### src/rtl/wisc_pkg.sv
// rtl/wisc_pkg.sv - shared opcodes, flag indices, stall FSM states and write-mask type
package wisc_pkg;

  localparam logic [3:0] OP_ADD = 4'h0;
  localparam logic [3:0] OP_SUB = 4'h1;
  localparam logic [3:0] OP_XOR = 4'h2;
  localparam logic [3:0] OP_SLL = 4'h4;
  localparam logic [3:0] OP_SRA = 4'h5;
  localparam logic [3:0] OP_ROR = 4'h6;

  localparam int FLAG_Z = 2;
  localparam int FLAG_V = 1;
  localparam int FLAG_N = 0;

  typedef enum logic {
    IDLE = 1'b0,
    WAIT = 1'b1
  } state_t;

  typedef logic [2:0] mask_t;

  // Which of {Z, V, N} an opcode is allowed to write
  function automatic mask_t op_mask(input logic [3:0] op);
    mask_t m;
    m = '0;
    case (op)
      OP_ADD, OP_SUB:                 m = 3'b111;
      OP_XOR, OP_SLL, OP_SRA, OP_ROR: m = 3'b100;
      default:                        m = 3'b000;
    endcase
    return m;
  endfunction

endpackage

### src/rtl/flag_calc.sv
// rtl/flag_calc.sv - next N/Z/V values and write mask for the EX instruction
module flag_calc
  import wisc_pkg::*;
(
  input  logic [3:0]  opcode,
  input  logic [15:0] result,
  input  logic        ovfl,
  output logic [2:0]  next_flags,
  output mask_t       mask
);

  // Candidate flags from the ALU result; the mask decides which ones land
  always_comb begin
    next_flags         = '0;
    next_flags[FLAG_Z] = (result == 16'h0000);
    next_flags[FLAG_V] = ovfl;
    next_flags[FLAG_N] = result[15];
    mask               = op_mask(opcode);
  end

endmodule

### src/rtl/flag_register_unit.sv
// rtl/flag_register_unit.sv - architectural flag register with branch bypass or hazard stall
module flag_register_unit
  import wisc_pkg::*;
#(
  parameter bit BYPASS = 1'b1,
  parameter int CNT_W  = 16
) (
  input  logic             clk,
  input  logic             rst_n,
  input  logic             ex_valid,
  input  logic [3:0]       ex_opcode,
  input  logic [15:0]      ex_result,
  input  logic             ex_ovfl,
  input  logic             stall_in,
  input  logic             flush_ex,
  input  logic             id_branch,
  output logic [3:0]       flags,
  output logic [3:0]       flags_br,
  output logic             flag_stall,
  output logic [CNT_W-1:0] hazard_cnt
);

  logic [2:0] next_flags;
  mask_t      mask;
  logic [2:0] flag_q;
  logic [2:0] merged;
  state_t     state;
  logic       live;
  logic       commit;
  logic       hazard;
  logic       count_en;

  flag_calc u_calc (
    .opcode     (ex_opcode),
    .result     (ex_result),
    .ovfl       (ex_ovfl),
    .next_flags (next_flags),
    .mask       (mask)
  );

  // A live writer is a real, unsquashed EX instruction that touches some flag
  assign live     = ex_valid & ~flush_ex & (mask != 3'b000);
  assign commit   = live & ~stall_in;
  assign hazard   = id_branch & live;
  assign merged   = (flag_q & ~mask) | (next_flags & mask);

  assign flags      = {1'b0, flag_q};
  assign flags_br   = (BYPASS && hazard) ? {1'b0, merged} : flags;
  assign flag_stall = !BYPASS && (state == IDLE) && hazard;
  // Stall mode counts every hazard cycle seen in IDLE, including frozen ones
  assign count_en   = BYPASS ? (hazard & ~stall_in) : ((state == IDLE) && hazard);

  // Flag register: masked commit of the EX flags
  always_ff @(posedge clk or negedge rst_n) begin
    if (!rst_n)      flag_q <= '0;
    else if (commit) flag_q <= merged;
  end

  // Stall FSM: one stall cycle, then one cycle where the committed flags are read
  always_ff @(posedge clk or negedge rst_n) begin
    if (!rst_n) begin
      state <= IDLE;
    end else begin
      case (state)
        IDLE:    if (!BYPASS && hazard && !stall_in) state <= WAIT;
        WAIT:    state <= IDLE;
        default: state <= IDLE;
      endcase
    end
  end

  // Saturating hazard event counter
  always_ff @(posedge clk or negedge rst_n) begin
    if (!rst_n)
      hazard_cnt <= '0;
    else if (count_en && (hazard_cnt != {CNT_W{1'b1}}))
      hazard_cnt <= hazard_cnt + 1'b1;
  end

endmodule

### config.mk
export PLATFORM = asap7
export DESIGN_NAME = flag_register_unit
export DESIGN_NICKNAME = d
export VERILOG_FILES = /design/src/rtl/wisc_pkg.sv /design/src/rtl/flag_calc.sv /design/src/rtl/flag_register_unit.sv
export SDC_FILE = /design/constraint.sdc
export NUM_CORES = 1
export LEC_CHECK = 0
export BUFFER_PORTS_ARGS = -buffer_cell BUFx2_ASAP7_75t_R
export CAP_MARGIN = 30
export CORE_MARGIN = 3
export CORE_UTILIZATION = 45
export CORNER = TC
export CTS_BUF_LIST = BUFx2_ASAP7_75t_R
export DETAILED_ROUTE_END_ITERATION = 6
export GPL_TIMING_DRIVEN = 1
export HOLD_SLACK_MARGIN = 12.0
export PLACE_DENSITY = 0.76
export SYNTH_ARGS = -nofsm -noshare
export SYNTH_HDL_FRONTEND = slang
export SYNTH_SLANG_ARGS = --single-unit
### constraint.sdc
# times in ps, capacitances in fF
create_clock -name clk -period 740 [get_ports clk]
set_input_delay 37 -clock clk [delete_from_list [all_inputs] [get_ports clk]]
set_output_delay 37 -clock clk [all_outputs]
set_load 2 [all_outputs]
==> results of run 1 <==
per-layer routing:
| layer | up-vias | part of all wire [%] | global-route usage [%] |
|---|---|---|---|
| M1 | 474 | - | - |
| M2 | 610 | 26 | 5.28 |
| M3 | 89 | 39 | 6.09 |
| M4 | 33 | 23 | 4.68 |
| M5 | 0 | 10 | 1.96 |
| M6 | 0 | 0 | 0 |
| M7 | - | 0 | 0 |
placed cells by master, fill, tap and decap left out:
master | Yosys | final
XNOR2x2 | 7 | 7
OAI21x1 | 3 | 3
OR3x1 | 3 | 3
OR2x2 | 1 | 1
TIELOx1 | 1 | 3
AND2x2 | 2 | 2
OR4x1 | 13 | 13
NOR3x1 | 1 | 1
TIEHIx1 | 1 | 19
NAND2x1 | 6 | 6
AO21x1 | 2 | 2
OR3x2 | 1 | 1
BUFx2 | 3 | 56
XNOR2x1 | 4 | 4
AOI21x1 | 1 | 1
OA21x2 | 7 | 7
DFFASRHQNx1 | 19 | 19
NOR2x1 | 5 | 5
OR5x1 | 5 | 5
AO211x2 | 1 | 1
INVx1 | 22 | 22
power groups by stage:
| stage | Clock [mW] | Sequential, mW | Combinational (mW) |
|---|---|---|---|
| after global placement | 0 | 0.0353 | 0.0242 |
| after global routing | 0.0160 | 0.0350 | 0.0261 |
| after floorplan | 0 | 0.0348 | 0.0149 |
| final | 0.0148 | 0.0347 | 0.0243 |
| after CTS | 0.0147 | 0.0348 | 0.0248 |
| after detailed placement | 0 | 0.0356 | 0.0244 |
sequential cells by signal, indices dropped and copies added, names as in the netlist:
name	cells
hazard_cnt	16
flag_q	3
final cells by class:
| type | instances | area [um^2] | share of cell area (%) |
|---|---|---|---|
| Tap cell | 40 | 1.17 | 5.44 |
| Timing Repair Buffer | 52 | 3.79 | 17.7 |
| Clock buffer | 4 | 0.292 | 1.36 |
| Multi-Input combinational cell | 62 | 7.07 | 33.0 |
| Tie cell | 22 | 0.962 | 4.49 |
| Inverter | 22 | 0.962 | 4.49 |
| Sequential cell | 19 | 7.20 | 33.6 |
critical path, cell delays in order (launching register included):
cell and delay [ps]:
DFFASRHQNx1 81, OR4x1 56, OR2x2 32, OR4x1 48
OR3x1 40, XNOR2x1 14
stage by stage:
step	std cells	util [%]
detailed placement	213	66.3
CTS	220	67.9
global route	221	68.1
finish	221	68.1
floorplan	128	-
global placement	213	66.3
cell families (layout without fill, tap and decap cells):
logic type | after synthesis | in the layout | share of synthesized area [%]
AND/OR/NAND/NOR | 37 | 37 | 23.5
buffers and inverters | 25 | 78 | 7.60
flip-flops | 19 | 19 | 46.3
AO/OA/AOI/OAI | 14 | 14 | 10.2
XOR/XNOR | 11 | 11 | 11.7
other | 2 | 22 | 0.563
how the worst max path moves through the flow:
stage	end	slack, ps	cells past startpoint
after floorplan	hazard_cnt[14]$_DFFE_PN0P_	462	5
after global placement	hazard_cnt[14]$_DFFE_PN0P_	458	5
after detailed placement	hazard_cnt[11]$_DFFE_PN0P_	453	5
after CTS	hazard_cnt[11]$_DFFE_PN0P_	449	5
after global routing	hazard_cnt[11]$_DFFE_PN0P_	440	5
final	hazard_cnt[11]$_DFFE_PN0P_	449	5
timing repair:
action	in CTS	in global routing
hold buffers	3	1
resized for setup	0	0
endpoints found under the hold margin	21	5
==> out/results.tsv, run 1 <==
stage	metric	value	unit
final_layout	Layout Area Growth over Synthesis	38.0	%
clock_tree	CTS clk-pin slew, worst paths	34	ps
power	Psw	0.0261	mW
routing	Via density	5.46	
routing	M3 routed wirelength	159	um
routing	Final ANT Viol Nets	0	
timing	TNS Setup	0	ps
die	Die H	11.9	um
final_layout	nets@finish	209	
worst_setup_path	r2r setup slk	449	ps
yosys	Yosys cell types	21	
worst_setup_path	CP required	768	ps
yosys	synth top area cells	DFFASRHQNx1 46%, OR4x1 8.5%, XNOR2x2 7.2%, INVx1 6.2%, OA21x2 4.6%	
yosys	count leader, synth	INVx1	
routing	WL M2	106	um
routing	initial DRC count	12	
place	Place WS	453	ps
routing	detailed-route via count	1206	
worst_setup_path	Crit. Startpoint	hazard_cnt[0]$_DFFE_PN0P_	
timing	RSZ-0062 raised after global routing	false	
die	Die Wd	11.9	um
yosys	cell taking the most area after synthesis	DFFASRHQNx1	
timing	fin crit share	39.4	%
worst_setup_path	R2R depth	5	
yosys	ys async rst share	100	%
worst_setup_path	Worst Path Arrival	319	ps
final_layout	Layout fillers	185	
die	die area	141	um^2
clock_tree	cts bufs inserted	3	
outcome	status	finished, final reports clean	
global_route	global route overflow	0	
timing	Slew @ Worst Pin	84.4	ps
timing	Final Setup Violations	0	
global_route	first-pass GRT wire length	623	um
routing	routed wl M4	94	um
timing	final hold vios	0	
final_layout	diode count	0	
hold_path	Worst Hold Class	input pin to async pin	
yosys	ys flop type	DFFASRHQNx1	
worst_setup_path	R2R Path Start	hazard_cnt[0]$_DFFE_PN0P_	
place	Area after DPL	20.9	um^2
power	Leakage Power	15.8	nW
clock_tree	postcts setup bufs	0	
die	CORE AREA	31.5	um^2
timing	Fmax	3430	MHz
power	Sw Ratio	35.4	%
yosys	average cell area after synthesis	0.144	um^2
timing	Fin Clk Skew	4.58	ps
power	Comb power frac	33.0	%
yosys	Post-Syn Instances	108	
final_layout	proportion of layout cells with a drive suffix above 1	41.4	%
routing	drt first pass iters	2	
power	sequential power share	47.0	%
timing	hold slack	25.3	ps
worst_setup_path	RR Endpoint	hazard_cnt[11]$_DFFE_PN0P_	
clock_tree	clock latency at the later pin of the worst-skew pair	46	ps
yosys	synthesized area	15.5	um^2
yosys	Commonest cells post-synth	22 x INVx1, 19 x DFFASRHQNx1, 13 x OR4x1, 7 x OA21x2, 7 x XNOR2x2	
die	Initial Utilization	49.4	%
power	Peak VDD IR	2.82	mV
die	std cell rows	20	
routing	drt wl/cell	1.82	um
clock_tree	deepest clock path buffer count	2	
worst_setup_path	CP Capture Type	register	
timing	Final WS setup	449	ps
yosys	top cell type's share of synthesized area	46.3	%
routing	drt total wl	403	um
power	PwrDens	3440	nW/um^2
power	Clk network pwr share	20.0	%
global_route	vias in the first global route	1253	
yosys	number of synthesized register bits	19	
worst_setup_path	critical path peak fanout	5	
worst_setup_path	CP startpoint kind	register	
die	Ports	52	
global_route	Total Routing Usage GR	3.57	%
clock_tree	H-tree depth reported by CTS	1	
final_layout	design area	21.4	um^2
place	I/O Buffers	48	
worst_setup_path	kind of critical path	register to register	
yosys	YS warnings	1	
place	routability cong.	0.491	
timing	Final min period	291	ps
clock_tree	CTS tree	done	
timing	max-slew violation count	0	
timing	headroom to the max-slew limit	73.6	%
power	P_int	0.0476	mW
global_route	largest net degree at the start of global routing	20	
clock_tree	root buffer cell	BUFx2	
power	power after layout	0.0737	mW
yosys	Seq/Total Area, Yosys	46.3	%
clock_tree	clock sinks	19	
routing	DRC errors left	0	
place	post-DP HPWL	360	um
flow_run	MaxCap Viol Count	0	
(Power assumes the default switching activity.)
==> run 2, diff against run 1 <==
Clock period 740 ps to 280 ps, I/O delays scaled along.
==> out/results.tsv, run 2 (same netlist as run 1, synthesis figures left out) <==
stage	metric	value	unit	change
final_layout	largest registers	hazard_cnt x16, flag_q x3		unchanged
place	routability cong.	0.520		was 0.491
final_layout	Layout Area Growth over Synthesis	47.9	%	was 38.0%
global_route	vias in the first global route	1338		was 1253
die	Die H	11.9	um	unchanged
power	Peak VDD IR	8.51	mV	was 2.82 mV
routing	detailed-route via count	1290		was 1206
routing	drt total wl	424	um	was 403 um
routing	initial DRC count	8		was 12
timing	Final Setup Violations	0		unchanged
timing	fin crit share	94.3	%	was 39.4%
timing	headroom to the max-slew limit	73.7	%	was 73.6%
routing	drt wl/cell	1.77	um	was 1.82 um
worst_setup_path	Crit-path slowest cell	DFFASRHQNx1		unchanged
final_layout	nets@finish	228		was 209
clock_tree	deepest clock path buffer count	2		unchanged
routing	Final ANT Viol Nets	0		unchanged
final_layout	proportion of layout cells with a drive suffix above 1	47.0	%	was 41.4%
timing	RSZ-0062 raised after global routing	false		unchanged
timing	Final min period	264	ps	was 291 ps
die	Ports	52		unchanged
flow_run	MaxCap Viol Count	0		unchanged
final_layout	largest register by flop count	hazard_cnt		unchanged
worst_setup_path	critical path peak fanout	5		unchanged
hold_path	Worst Hold Class	input pin to async pin		unchanged
final_layout	design area	23.0	um^2	was 21.4 um^2
clock_tree	clock sinks	19		unchanged
clock_tree	clock latency at the later pin of the worst-skew pair	46	ps	about the same
clock_tree	# resized after CTS	0		unchanged
die	CORE AREA	31.5	um^2	unchanged
routing	DRC errors left	0		unchanged
clock_tree	postcts setup bufs	0		unchanged
clock_tree	root buffer cell	BUFx2		unchanged
worst_setup_path	CP Capture Type	register		unchanged
global_route	largest net degree at the start of global routing	20		unchanged
worst_setup_path	kind of critical path	register to register		unchanged
worst_setup_path	crit-path cells	OR4x1 > OR2x2 > OR3x2 > OR4x1 > XNOR2x1		was OR4x1 > OR2x2 > OR4x1 > OR3x1 > XNOR2x1
worst_setup_path	CP startpoint kind	register		unchanged
final_layout	Finished Layout Cells	240		was 221
worst_setup_path	CP required	309	ps	was 768 ps
timing	Fin Clk Skew	3.63	ps	was 4.58 ps
clock_tree	CTS Hold Buffers Added	12		was 3
final_layout	most frequent cells in the layout	64 x BUFx2, 22 x INVx1, 19 x DFFASRHQNx1, 19 x TIEHIx1, 13 x OR4x1		was 56 x BUFx2, 22 x INVx1, 19 x DFFASRHQNx1, 19 x TIEHIx1, 13 x OR4x1
final_layout	Layout fillers	165		was 185
global_route	global route overflow	0		unchanged
final_layout	most common cell after layout, fill and taps aside	BUFx2		unchanged
routing	Via density	5.38		was 5.46
die	Die Wd	11.9	um	unchanged
timing	max-slew violation count	0		unchanged
timing	Fmax	3790	MHz	was 3430 MHz
place	placed cells	224		was 213
global_route	first-pass GRT wire length	640	um	was 623 um
die	std cell rows	20		unchanged
outcome	status	finished, final reports clean		unchanged
clock_tree	CTS tree	done		unchanged
global_route	Total Routing Usage GR	3.71	%	was 3.57%
power	PwrDens	9110	nW/um^2	was 3440 nW/um^2
die	Initial Utilization	49.4	%	unchanged
final_layout	max reg flops	16		unchanged
place	post-DP HPWL	374	um	was 360 um
place	I/O Buffers	48		unchanged
final_layout	diode count	0		unchanged
worst_setup_path	Worst Path Arrival	293	ps	was 319 ps
worst_setup_path	Worst path most repeated cell	OR4x1		unchanged
routing	drt first pass iters	4		was 2
power	Leakage Power	18.4	nW	was 15.8 nW
timing	Slew @ Worst Pin	84.0	ps	was 84.4 ps
clock_tree	CTS clk-pin slew, worst paths	33	ps	was 34 ps
worst_setup_path	Crit path largest cell delay	70	ps	was 81 ps
timing	final hold vios	0		unchanged
clock_tree	H-tree depth reported by CTS	1		unchanged
clock_tree	cts bufs inserted	3		unchanged
timing	TNS Setup	0	ps	unchanged
die	die area	141	um^2	unchanged
place	Area after DPL	21.8	um^2	was 20.9 um^2
==> run 2: changes by cell type in the layout (fill, tap and decap cells not counted) <==
cell,previous run,this run
BUFx2,56,64
BUFx3,0,11
==> run 2: worst paths after layout <==
path	start	to	slack [ps]	cells past startpoint
min reg2reg	hazard_cnt[15]$_DFFE_PN0P_	hazard_cnt[15]$_DFFE_PN0P_	58	1
max in group asynchronous	rst_n	hazard_cnt[7]$_DFFE_PN0P_	236	4
max reg2reg	hazard_cnt[6]$_DFFE_PN0P_	hazard_cnt[14]$_DFFE_PN0P_	16	5
min	rst_n	hazard_cnt[13]$_DFFE_PN0P_	18	4
min in group clk	ex_result[8]	flag_q[2]$_DFFE_PN0P_	26	5
max	hazard_cnt[6]$_DFFE_PN0P_	hazard_cnt[14]$_DFFE_PN0P_	16	5
==> run 2: power breakdown <==
| group | total (mW) | switching [mW] | leakage (nW) | internal (mW) |
|---|---|---|---|---|
| registers | 0.0853 | 0.00757 | 3.35 | 0.0777 |
| clock network | 0.0396 | 0.0250 | 0.273 | 0.0146 |
| logic | 0.0845 | 0.0396 | 14.8 | 0.0449 |
==> run 2: cell type report <==
type	count	area, um^2	area share (%)
clock buffers	4	0.292	1.27
inverters	22	0.962	4.19
multi-input cells	62	7.07	30.8
flip-flops and latches	19	7.20	31.3
well taps	40	1.17	5.07
tie cells	22	0.962	4.19
repair buffers	71	5.34	23.2
==> run 2: critical path: cells and delay by family, from the launching register on <==
kind | cells | cell delay, ps
xor gates and xnor gates | 1 | 14
and+or+nand+nor | 4 | 163
DFF | 1 | 70
==> run 2: per-stage QoR <==
stage | hold WS [ps] | worst slack (ps) | utilization [%] | total power, mW
floorplan | -7.16 | 1.54 | - | 0.131
global route | 18.8 | 9.76 | 73.0 | 0.220
finish | 17.8 | 16.1 | 73.0 | 0.209
global placement | 28.4 | 22.0 | 69.3 | 0.168
CTS | 18.4 | 15.4 | 73.0 | 0.212
detailed placement | 29.0 | 17.4 | 69.3 | 0.170
==> run 2: metal layers <==
metal / GRT usage (%) / share of wire (%) / wire, um / vias to the layer above
M1: - / - / - / 513
M2: 5.56 / 28 / 117 / 666
M3: 6.42 / 40 / 170 / 80
M4: 4.62 / 22 / 92 / 31
M5: 2.11 / 10 / 43 / 0
M6: 0 / 0 / 0 / 0
M7: 0 / 0 / 0 / -
==> run 3, diff against run 2 <==
Settings changed: BUFFER_PORTS_ARGS -buffer_cell BUFx2_ASAP7_75t_R to -buffer_cell BUFx3_ASAP7_75t_R.
==> out/results.tsv, run 3 (same netlist as run 1, synthesis figures left out) <==
stage	metric	value	unit	change
outcome	status	finished, final reports clean		unchanged
place	Area after DPL	22.5	um^2	was 21.8 um^2
routing	drt wl/cell	1.83	um	was 1.77 um
final_layout	Multi-input gate area	7.07	um^2	unchanged
worst_setup_path	CP startpoint kind	register		unchanged
global_route	GR Util M3	6.37	%	was 6.42%
die	Ports	52		unchanged
final_layout	largest register by flop count	hazard_cnt		unchanged
final_layout	final core occ	75.2	%	was 73.0%
worst_setup_path	Crit-path slowest cell	DFFASRHQNx1		unchanged
die	Initial Utilization	49.4	%	unchanged
timing	RSZ-0062 raised after global routing	false		unchanged
worst_setup_path	critical path peak fanout	5		unchanged
die	Die H	11.9	um	unchanged
final_layout	design area	23.7	um^2	was 23.0 um^2
power	Psw	0.0726	mW	was 0.0722 mW
worst_setup_path	critical path depth	5		unchanged
timing	TNS Setup	0	ps	unchanged
final_layout	max reg flops	16		unchanged
worst_setup_path	CP required	308	ps	was 309 ps
routing	drt first pass iters	4		unchanged
worst_setup_path	Worst Path Arrival	292	ps	was 293 ps
global_route	global route overflow	0		unchanged
worst_setup_path	crit-path cells	OR4x1 > OR2x2 > OR3x2 > OR4x1 > XNOR2x1		unchanged
power	Clk network pwr share	18.3	%	was 18.9%
final_layout	Layout Area Growth over Synthesis	52.4	%	was 47.9%
worst_setup_path	Buf+Inv Stages, Crit Path	0		unchanged
global_route	largest net degree at the start of global routing	20		unchanged
final_layout	proportion of layout cells with a drive suffix above 1	47.0	%	unchanged
power	PwrDens	9150	nW/um^2	was 9110 nW/um^2
clock_tree	# resized after CTS	0		unchanged
timing	Fmax	3800	MHz	was 3790 MHz
clock_tree	H-tree depth reported by CTS	1		unchanged
timing	Fin Clk Skew	4.04	ps	was 3.63 ps
timing	fin crit share	94.1	%	was 94.3%
timing	Final Setup Violations	0		unchanged
final_layout	most frequent cells in the layout	59 x BUFx3, 22 x INVx1, 19 x DFFASRHQNx1, 19 x TIEHIx1, 16 x BUFx2		was 64 x BUFx2, 22 x INVx1, 19 x DFFASRHQNx1, 19 x TIEHIx1, 13 x OR4x1
power	power after layout	0.217	mW	was 0.209 mW
die	CORE AREA	31.5	um^2	unchanged
power	Leakage Power	20.5	nW	was 18.4 nW
timing	hold slack	18.2	ps	was 17.8 ps
final_layout	nets@finish	228		unchanged
power	sequential power share	39.2	%	was 40.7%
final_layout	Finished Layout Cells	240		unchanged
clock_tree	root buffer cell	BUFx2		unchanged
place	placed cells	224		unchanged
timing	Final WS setup	16.5	ps	was 16.1 ps
routing	Final ANT Viol Nets	0		unchanged
die	std cell rows	20		unchanged
clock_tree	clock latency at the later pin of the worst-skew pair	46	ps	about the same
routing	drt total wl	439	um	was 424 um
timing	final hold vios	0		unchanged
global_route	M4 GRT Util	4.44	%	was 4.62%
worst_setup_path	Crit path largest cell delay	69	ps	was 70 ps
clock_tree	postcts setup bufs	0		unchanged
clock_tree	CTS tree	done		unchanged
place	post-DP HPWL	379	um	was 374 um
final_layout	largest registers	hazard_cnt x16, flag_q x3		unchanged
routing	Via density	5.48		was 5.38
worst_setup_path	Worst path most repeated cell	OR4x1		unchanged
clock_tree	cts bufs inserted	3		unchanged
power	Sw Ratio	33.5	%	was 34.5%
die	die area	141	um^2	unchanged
routing	DRC errors left	0		unchanged
worst_setup_path	kind of critical path	register to register		unchanged
place	I/O Buffers	48		unchanged
routing	detailed-route via count	1314		was 1290
worst_setup_path	R2R depth	5		unchanged
place	Place WS	18.6	ps	was 17.4 ps
clock_tree	clock sinks	19		unchanged
global_route	vias in the first global route	1331		was 1338
timing	Slew @ Worst Pin	84.3	ps	was 84.0 ps
final_layout	most common cell after layout, fill and taps aside	BUFx3		was BUFx2
power	Peak VDD IR	7.44	mV	was 8.51 mV
global_route	first-pass GRT wire length	642	um	was 640 um
hold_path	Worst Hold Class	input pin to async pin		unchanged
worst_setup_path	CP Capture Type	register		unchanged
power	P_int	0.144	mW	was 0.137 mW
power	Comb power frac	42.5	%	was 40.4%
global_route	GR peak layer	M3		unchanged
place	routability cong.	0.513		was 0.520
timing	headroom to the max-slew limit	73.7	%	about the same
flow_run	MaxCap Viol Count	0		unchanged
timing	Final min period	263	ps	was 264 ps
routing	initial DRC count	22		was 8
clock_tree	deepest clock path buffer count	2		unchanged
global_route	Total Routing Usage GR	3.71	%	about the same
final_layout	Layout fillers	172		was 165
clock_tree	CTS clk-pin slew, worst paths	34	ps	was 33 ps
die	Die Wd	11.9	um	unchanged
clock_tree	CTS Hold Buffers Added	12		unchanged
timing	max-slew violation count	0		unchanged
global_route	M2 usage	5.48	%	was 5.56%
final_layout	register area	7.20	um^2	unchanged
final_layout	diode count	0		unchanged
worst_setup_path	top cell family by delay on the critical path	simple AND/OR/NAND/NOR gates		unchanged
-- run 3: cell count changes in the layout (fill, tap and decap cells not counted) --
| cell | delta |
|---|---|
| BUFx2 | -48 |
| BUFx3 | +48 |
-- run 3: layer usage --
| metal | up-vias | routed length (um) |
|---|---|---|
| M1 | 512 | - |
| M2 | 667 | 121 |
| M3 | 98 | 175 |
| M4 | 37 | 90 |
| M5 | 0 | 51 |
| M6 | 0 | 0 |
| M7 | - | 0 |
-- run 3: worst min-delay path: stages --
cell   delay [ps]
BUFx2          13
BUFx2          16
BUFx3          15
BUFx2          45
-- run 3: layout make-up --
| cell class | instances | area share (%) |
|---|---|---|
| Clock buffer | 4 | 1.23 |
| Inverter | 22 | 4.06 |
| Tap cell | 40 | 4.92 |
| Tie cell | 22 | 4.06 |
| Multi-Input combinational cell | 62 | 29.8 |
| Sequential cell | 19 | 30.4 |
| Timing Repair Buffer | 71 | 25.5 |
-- run 3: final timing paths --
kind	startpoint	to	slack [ps]
setup reg to reg	hazard_cnt[6]$_DFFE_PN0P_	hazard_cnt[14]$_DFFE_PN0P_	17
hold / removal	rst_n	hazard_cnt[2]$_DFFE_PN0P_	18
max in group asynchronous	rst_n	hazard_cnt[13]$_DFFE_PN0P_	237
setup / recovery	hazard_cnt[6]$_DFFE_PN0P_	hazard_cnt[14]$_DFFE_PN0P_	17
hold reg to reg	hazard_cnt[15]$_DFFE_PN0P_	hazard_cnt[15]$_DFFE_PN0P_	58
min in group clk	ex_opcode[2]	flag_q[0]$_DFFE_PN0P_	24
-- run 3: power by group through the flow --
| stage | Sequential [mW] | Clock, mW | Combinational [mW] |
|---|---|---|---|
| final | 0.0850 | 0.0396 | 0.0921 |
| after global placement | 0.0870 | 0 | 0.0888 |
| after CTS | 0.0852 | 0.0397 | 0.0939 |
| after detailed placement | 0.0875 | 0 | 0.0896 |
| after floorplan | 0.0920 | 0 | 0.0393 |
| after global routing | 0.0859 | 0.0419 | 0.0973 |
